[config.mk]
export PLATFORM = ihp-sg13g2
export DESIGN_NAME = spi_tx_arbiter
export DESIGN_NICKNAME = d
export VERILOG_FILES = /design/src/rtl/spi_tx_arbiter.sv
export SDC_FILE = /design/constraint.sdc
export NUM_CORES = 1
export LEC_CHECK = 0
export ABC_AREA = 1
export BUFFER_PORTS_ARGS = -buffer_cell sg13g2_buf_4
export CELL_PAD_IN_SITES_DETAIL_PLACEMENT = 0
export CELL_PAD_IN_SITES_GLOBAL_PLACEMENT = 1
export CORE_MARGIN = 20
export CORE_UTILIZATION = 40
export CTS_BUF_LIST = sg13g2_buf_8
export DETAILED_ROUTE_END_ITERATION = 7
export PLACE_DENSITY = 0.89
export SKIP_CTS_REPAIR_TIMING = 1
export SYNTH_ARGS = -nofsm -noshare
export SYNTH_HDL_FRONTEND = slang
export SYNTH_SLANG_ARGS = --single-unit
[constraint.sdc]
create_clock -name CLK_1KHZ -period 1.15 [get_ports CLK_1KHZ]
set_input_delay 0.23 -clock CLK_1KHZ [delete_from_list [all_inputs] [get_ports CLK_1KHZ]]
set_output_delay 0.23 -clock CLK_1KHZ [all_outputs]
set_load 0.005 [all_outputs]
[src/rtl/spi_tx_arbiter.sv]
// spi_tx_arbiter
// Round-robin arbiter that hands one byte at a time from three requesters
// to a single SPI master. A grant launches the byte with a START pulse. The
// block then waits for SPI_DONE, or gives up after TIMEOUT_CYC cycles.
module spi_tx_arbiter #(
  parameter int unsigned TIMEOUT_CYC = 16
) (
  input  logic       CLK_1KHZ,
  input  logic       RESET,
  input  logic [2:0] REQ,
  input  logic [7:0] DATA0,
  input  logic [7:0] DATA1,
  input  logic [7:0] DATA2,
  output logic [2:0] ACK,
  input  logic       SPI_BUSY,
  input  logic       SPI_DONE,
  output logic [7:0] DATA,
  output logic       START,
  output logic [1:0] GRANT_ID,
  output logic       TX_OK,
  output logic       TX_ERR
);

  typedef enum logic {
    ST_IDLE = 1'b0,
    ST_WAIT = 1'b1
  } state_t;

  // Timer value on which a transfer that is still waiting is aborted.
  localparam logic [7:0] TIMEOUT_LAST = 8'(TIMEOUT_CYC - 1);

  state_t     r_state;
  logic [7:0] r_timer;
  logic [1:0] r_last;
  logic [7:0] r_data;
  logic [1:0] r_grant_id;
  logic       r_start;
  logic [2:0] r_ack;
  logic       r_tx_ok;
  logic       r_tx_err;

  logic [3:0] w_req4;
  logic [1:0] w_cand0;
  logic [1:0] w_cand1;
  logic [1:0] w_cand2;
  logic [1:0] w_sel;
  logic       w_any;
  logic [7:0] w_sel_data;

  // Next index in the 0 -> 1 -> 2 -> 0 rotation.
  function automatic logic [1:0] rr_next(input logic [1:0] idx);
    return (idx >= 2'd2) ? 2'd0 : idx + 2'd1;
  endfunction

  // The request vector is padded to four bits so that any 2-bit index is in range.
  assign w_req4  = {1'b0, REQ};
  assign w_cand0 = rr_next(r_last);
  assign w_cand1 = rr_next(w_cand0);
  assign w_cand2 = rr_next(w_cand1);
  assign w_any   = |REQ;

  // Round-robin pick: the first asserted request after the last winner.
  always_comb begin
    // NOTE: every signal gets a default first, so a path that assigns nothing cannot infer a latch.
    w_sel = w_cand2;
    if (w_req4[w_cand1]) w_sel = w_cand1;
    if (w_req4[w_cand0]) w_sel = w_cand0;
  end

  // Byte offered by the selected requester.
  always_comb begin
    w_sel_data = DATA2;
    case (w_sel)
      2'd0:    w_sel_data = DATA0;
      2'd1:    w_sel_data = DATA1;
      default: w_sel_data = DATA2;
    endcase
  end

  // Grant / wait state machine. All outputs are registered.
  // NOTE: this block holds state, so it uses non-blocking assignments only. Each register then sees the values from before the edge.
  always_ff @(posedge CLK_1KHZ or posedge RESET) begin
    if (RESET) begin
      r_state    <= ST_IDLE;
      r_timer    <= 8'd0;
      r_last     <= 2'd2;
      r_data     <= 8'h00;
      r_grant_id <= 2'd0;
      r_start    <= 1'b0;
      r_ack      <= 3'b000;
      r_tx_ok    <= 1'b0;
      r_tx_err   <= 1'b0;
    end else begin
      // Pulse outputs fall back to zero unless this edge raises them.
      r_start  <= 1'b0;
      r_ack    <= 3'b000;
      r_tx_ok  <= 1'b0;
      r_tx_err <= 1'b0;

      case (r_state)
        ST_IDLE: begin
          // SPI_DONE is ignored here. Requests wait while the master is busy.
          if (w_any && !SPI_BUSY) begin
            r_state    <= ST_WAIT;
            r_data     <= w_sel_data;
            r_grant_id <= w_sel;
            r_last     <= w_sel;
            r_start    <= 1'b1;
            r_ack      <= 3'b001 << w_sel;
            r_timer    <= 8'd0;
          end
        end

        ST_WAIT: begin
          // Completion has priority over a timeout on the same edge.
          if (SPI_DONE) begin
            r_tx_ok <= 1'b1;
            r_state <= ST_IDLE;
          end else if (r_timer == TIMEOUT_LAST) begin
            r_tx_err <= 1'b1;
            r_state  <= ST_IDLE;
          end else if (r_timer != 8'hFF) begin
            r_timer <= r_timer + 8'd1;
          end
        end

        default: r_state <= ST_IDLE;
      endcase
    end
  end

  assign DATA     = r_data;
  assign GRANT_ID = r_grant_id;
  assign START    = r_start;
  assign ACK      = r_ack;
  assign TX_OK    = r_tx_ok;
  assign TX_ERR   = r_tx_err;

endmodule

==> results by group, run 1 <==
Yosys
  • Post-Syn Instances: 166
  • Yosys warning count: 1
  • Top cell type by total area after synthesis: dfrbpq_1
  • Syn_area_per_cell: 14.46 µm²
  • Ys flop type: dfrbpq_1
  • Post-synth top cells: nand2_1 (49), dfrbpq_1 (26), inv_1 (16), nand3_1 (16), nor2_1 (15)
  • Synth top area share: 0.5306
  • Syn nets: a little under 200
  • Seq cells post-synth: 26
  • Most instantiated library cell after synthesis: nand2_1
  • Netlist Area Pre-Place: 0.002400 mm²
  • Sequential share of the synthesized area: 0.5306
  • Area contributors post-synth: dfrbpq_1 (53%), nand2_1 (15%), nand3_1 (6.0%), nor2_1 (4.5%), nor2b_1 (3.8%)
  • Yosys cell types: 20

Clock tree
  • Worst-path clk slew: ~0.030 ns
  • Root Buffer: buf_8
  • CTS H-tree lvls: 2
  • Num CTS Buffers: 5
  • CTS tree: built
  • Longest Clk Path Bufs: 2
  • Clock latency on the worst-skew pair: approximately 0.14 ns
  • Clock sink total: 26

Route
  • Drt pass-1 iters: 4
  • Metal4 WL: between 90 and 100 µm
  • Metal3 Wirelength: approximately 2.3 mm
  • Routed WL: 5.344 mm
  • Wire length on Metal2: a little under 3 mm
  • Routed wire length per instance: 21.29 µm
  • Initial drt markers: 36
  • DRC Markers: 0
  • Drt via density: ~5.4
  • ANT nets after route: 0
  • Via count: roughly 1,400

Worst setup path
  • Crit path max fanout: 3
  • Reg2reg end: r_timer[3]
  • Startpoint types: flop
  • R2R cell count: 12
  • Reg-to-Reg Start: r_timer[2]
  • R2R setup slack: 0.06 ns
  • Crit path kind: flop to flop
  • WP data arrival: between 1 and 1.5 ns
  • Critical Path RT: about 1.2 ns
  • Crit. End Element: flop

Power and ir drop
  • Sequential group share of total power: 0.539
  • Logic pwr share: 0.281
  • Clock network fraction of design power: 0.180
  • Power Density: a little under 900 mW/mm²
  • Maximum vdd drop: 4533 µV
  • Total Power: approximately 3.0 mW
  • Psw: roughly 0.68 mW
  • Switching Share: 0.2224
  • Lkg Pwr: approximately 150 nW
  • Int Power: 2.363 mW

Worst hold path
  • Hold path startpoint: SPI_DONE
  • Hold EP: TX_OK
  • Hold Crit Depth: 3
  • Min-delay worst type: input port to flop

Timing
  • RSZ-0062 raised after global routing: true
  • Clk_skew: roughly 0.0039 ns
  • Count of pins over their slew limit: 0
  • Worst rel slew slack: 0.9158
  • Minimum clock period: approximately 1.1 ns
  • Actual slew at the worst max-slew pin: between 0.2 and 0.25 ns
  • Fmax achieved: 918.8 MHz
  • Setup TNS: 0 ns
  • Final period utilization: 0.9464
  • Worst setup margin: between 0.06 and 0.07 ns
  • Final Hold Vio Count: 0
  • Setup violators final: 0
  • Max-fanout violation count: 0
  • Hold WS: around 0.24 ns

Global routing
  • GR Util All Layers: 0.05226
  • Initial antenna violation count: 0
  • Vias in the first global route: between 1,000 and 1,500
  • Largest net degree at the start of global routing: 9
  • First-pass GRT wire length: approximately 8.1 mm
  • Grt ovf: 0

Floorplan
  • Num ports: between 40 and 50
  • Initial core utilization: 0.4325
  • Die Footprint: ~0.014 mm²
  • Core region area: 0.005550 mm²
  • # Taps: 0
  • Die Height: approximately 120 µm
  • Row Count: 19
  • Chip width: 117.5 µm

Placement
  • Area after DPL: between 0.003 and 0.004 mm²
  • Hpwl dp: roughly 4.2 mm
  • GP Congestion: 0.5166
  • Port bufs: 46
  • Pre-CTS setup slack: -0.01628 ns

Layout
  • Layout cell share with drive strength beyond 1: 0.3028
  • Cell area after layout: ~0.0035 mm²
  • Fillers: between 300 and 400
  • Final-stage net count: about 280
  • Reg area: roughly 0.0013 mm²
  • Area grow syn2layout: 46.18%
  • Multi-input gate area: between 0.001 and 0.0015 mm²
  • Diode count: 0

Run
  • Max Cap Viol: 0

Outcome
  • Status: finished clean
cells by family after synthesis:
logic type | share of synthesized area
and+or+nand+nor | 0.3605
DFF | 0.5306
buffers and inverters | 0.04611
AOI/OAI and AO/OA | 0.06272
routing by layer:
| layer | GRT usage | vias to the layer above | share of wire |
|---|---|---|---|
| Metal3 | 0.08196 | 38 | 0.43 |
| Metal2 | 0.1336 | 591 | 0.55 |
| Metal4 | 0 | 2 | 0.018 |
| Metal5 | 0 | - | 0.0026 |
| Metal1 | - | 721 | - |
placed cells by master (no fill, tap or decap), types with 6 or more instances in the layout:
master    Yosys  final
nor3_1        6      6
inv_1        16     17
buf_1         2     28
buf_8         0      6
dfrbpq_1     26     25
nand2_2       4      9
nand2_1      49     44
nor2b_1      10     10
nand3_1      16     16
buf_4         0     48
nor2_1       15     12
a21oi_1       9      9
cell type report:
type,instances,share of cell area
inverter,16,0.02534
clock inverter,2,0.003102
timing repair buffer,81,0.2735
sequential,26,0.3635
clock buffer,5,0.03361
multi-input combinational,121,0.3009
how the worst max path moves through the flow:
stage | startpoint | endpoint | slack (ns) | depth (start not counted)
floorplan | REQ[2] | DATA[3] | 0.18 | 8
global placement | REQ[1] | DATA[2] | 0.04 | 11
detailed placement | REQ[1] | DATA[0] | -0.02 | 11
CTS | r_timer[2] | r_timer[4] | 0.03 | 9
global route | r_timer[2] | r_timer[2] | -0.03 | 11
finish | r_timer[2] | r_timer[3] | 0.06 | 12
worst max-delay path: stages, from the launching register on:
cell and delay [ns]:
dfrbpq_2 0.19, nand3_1 0.08, buf_4 0.10, buf_1 0.07, buf_1 0.07, buf_1 0.06, buf_1 0.06, buf_1 0.07
inv_2 0.03, nor2_1 0.03, nor3_1 0.13, nand2_2 0.06, nand2_1 0.03
state kept, by name, summed over array words and instances, names as in the netlist, 2 cells and up:
| register | cells |
|---|---|
| ACK | 3 |
| DATA | 8 |
| r_last | 2 |
| r_timer | 8 |
metrics by stage:
step                cells    util
floorplan             166       -
global placement      230  0.5812
detailed placement    230  0.5812
CTS                   237  0.6044
global route          251  0.6322
finish                251  0.6322
power by group through the flow:
stage / Sequential, mW / Combinational, mW / Clock (mW)
3_5_place_dp: 1.65 / 0.821 / 0
6_report: 1.64 / 0.853 / 0.547
2_1_floorplan: 1.64 / 0.382 / 0
3_3_place_gp: 1.65 / 0.798 / 0
5_1_grt: 1.66 / 0.943 / 0.580
4_1_cts: 1.64 / 0.823 / 0.552
Power figures use the tool's default switching activity.
==> run 2: changes to the inputs <==
CORE_ASPECT_RATIO = 0.9   (was default)
==> run 2 against run 1 <==
Clock skew down 0.00098 ns; cell count down 3.6%; hold slack better by 0.0013 ns; first-iteration DRC count up 33%; register-to-register slack about the same; power down 0.33%.
==> results by group, run 2 (synthesis results as in run 1) <==
Outcome
  • Status: finished clean

Power and ir drop
  • Lkg Pwr: 157.0 nW
  • Total Power: ~3.0 mW
  • Sequential group share of total power: 0.543
  • Power Density: about 880 mW/mm²
  • Clock network fraction of design power: 0.179
  • Psw: between 0.6 and 0.7 mW
  • Logic pwr share: 0.277
  • Int Power: around 2.4 mW
  • Switching Share: 0.2225
  • Maximum vdd drop: a little over 9000 µV

Clock tree
  • Clock latency on the worst-skew pair: ~0.14 ns
  • Worst-path clk slew: 0.03 ns
  • Root Buffer: buf_8
  • Longest Clk Path Bufs: 2
  • Num CTS Buffers: 5
  • Clock sink total: 26
  • CTS tree: built
  • CTS H-tree lvls: 2

Timing
  • Fmax achieved: 910.7 MHz
  • Setup violators final: 0
  • Worst rel slew slack: 0.9001
  • Final period utilization: 0.9548
  • Final Hold Vio Count: 0
  • Minimum clock period: ~1.1 ns
  • Clk_skew: approximately 0.003 ns
  • Hold WS: around 0.24 ns
  • RSZ-0062 raised after global routing: true
  • Setup TNS: 0 ns
  • Count of pins over their slew limit: 0
  • Max-fanout violation count: 0
  • Actual slew at the worst max-slew pin: about 0.25 ns

Worst setup path
  • Critical Path RT: 1.18 ns
  • Crit path max fanout: 3
  • Crit path kind: flop to flop
  • Reg-to-Reg Start: r_timer[2]
  • R2R cell count: 9
  • Crit. End Element: flop
  • Startpoint types: flop
  • WP data arrival: 1.12 ns
  • Crit path from: r_timer[2]

Floorplan
  • # Taps: 0
  • Num ports: between 40 and 50
  • Core region area: about 0.0055 mm²
  • Die Height: approximately 110 µm
  • Row Count: 18
  • Initial core utilization: 0.4349
  • Chip width: between 100 and 150 µm
  • Die Footprint: 0.01381 mm²

Route
  • Routed WL: 5.407 mm
  • DRC Markers: 0
  • Drt via density: approximately 5.4
  • Drt pass-1 iters: 4
  • Initial drt markers: 48
  • Via count: roughly 1,300
  • ANT nets after route: 0
  • Routed wire length per instance: around 22 µm

Global routing
  • Vias in the first global route: roughly 1,400
  • GR Util All Layers: 0.05565
  • Grt ovf: 0
  • Largest net degree at the start of global routing: 9
  • Initial antenna violation count: 0
  • First-pass GRT wire length: between 8 and 9 mm

Placement
  • Hpwl dp: ~4.4 mm
  • Placed Cells: 230
  • Port bufs: 46
  • GP Congestion: 0.5379

Layout
  • Cell Count, Final, Fillers Out: between 200 and 250
  • Layout cell share with drive strength beyond 1: 0.2893
  • Most frequent cells in the layout: nand2_1 (47), buf_4 (46), dfrbpq_1 (24), buf_1 (23), inv_1 (18)
  • Final Core Density: 0.6213
  • Final-stage net count: 273
  • Area grow syn2layout: 42.86%
  • Most common cell after layout, fill and taps aside: nand2_1
  • Diode count: 0

Worst hold path
  • Hold path startpoint: SPI_DONE
  • Min-delay worst type: input port to flop
  • Hold Crit Depth: 3

Run
  • Max Cap Viol: 0
-- run 2: cell types whose count changed in the layout (fill, tap and decap cells not counted), sizes merged --
cell	change
buf	-9
-- run 2: routing by layer --
layer | global-route usage | up-vias | wire length, µm
Metal3 | 0.08327 | 32 | 2239
Metal1 | - | 702 | -
Metal4 | 0.001392 | 0 | 138
Metal5 | 0 | - | 0
Metal2 | 0.1455 | 561 | 3029
-- run 2: final timing paths --
kind | endpoint | slack (ns)
min in group asynchronous | r_timer[6] | 0.43
max in group asynchronous | TX_OK | 0.40
setup / recovery | r_timer[6] | 0.05
hold / removal | TX_OK | 0.24
setup reg to reg | r_timer[6] | 0.05
hold reg to reg | TX_OK | 0.28
-- run 2: area by class of cell --
type	count	area (µm²)
Fill cell	284	2090
Sequential cell	26	1277
Multi-Input combinational cell	121	1045
Timing Repair Buffer	72	890.9
Clock buffer	5	117.9
Inverter	16	87.09
Clock inverter	2	10.89
-- run 2: power groups by stage --
stage	registers, mW	clock network (mW)	logic, mW
after floorplan	1.64	0	0.382
after global placement	1.65	0	0.802
after detailed placement	1.65	0	0.817
after CTS	1.64	0.553	0.822
after global routing	1.67	0.586	0.929
final	1.65	0.543	0.840
-- run 2: metrics by stage --
stage	setup slack (ns)	area [µm²]
floorplan	0.1754	2400
CTS	0.03555	3360
finish	0.05200	3429
global placement	0.04493	3231
detailed placement	-0.01869	3231
global route	-0.02700	3429
-- run 2: worst max-delay path: stages (launching register included) --
cell,delay (ns)
dfrbpq_2,0.19
nand3_1,0.16
nor3_2,0.15
buf_1,0.11
nand2_1,0.09
inv_1,0.06
nor2_1,0.04
nor3_2,0.07
nand2_1,0.06
nand2_1,0.04
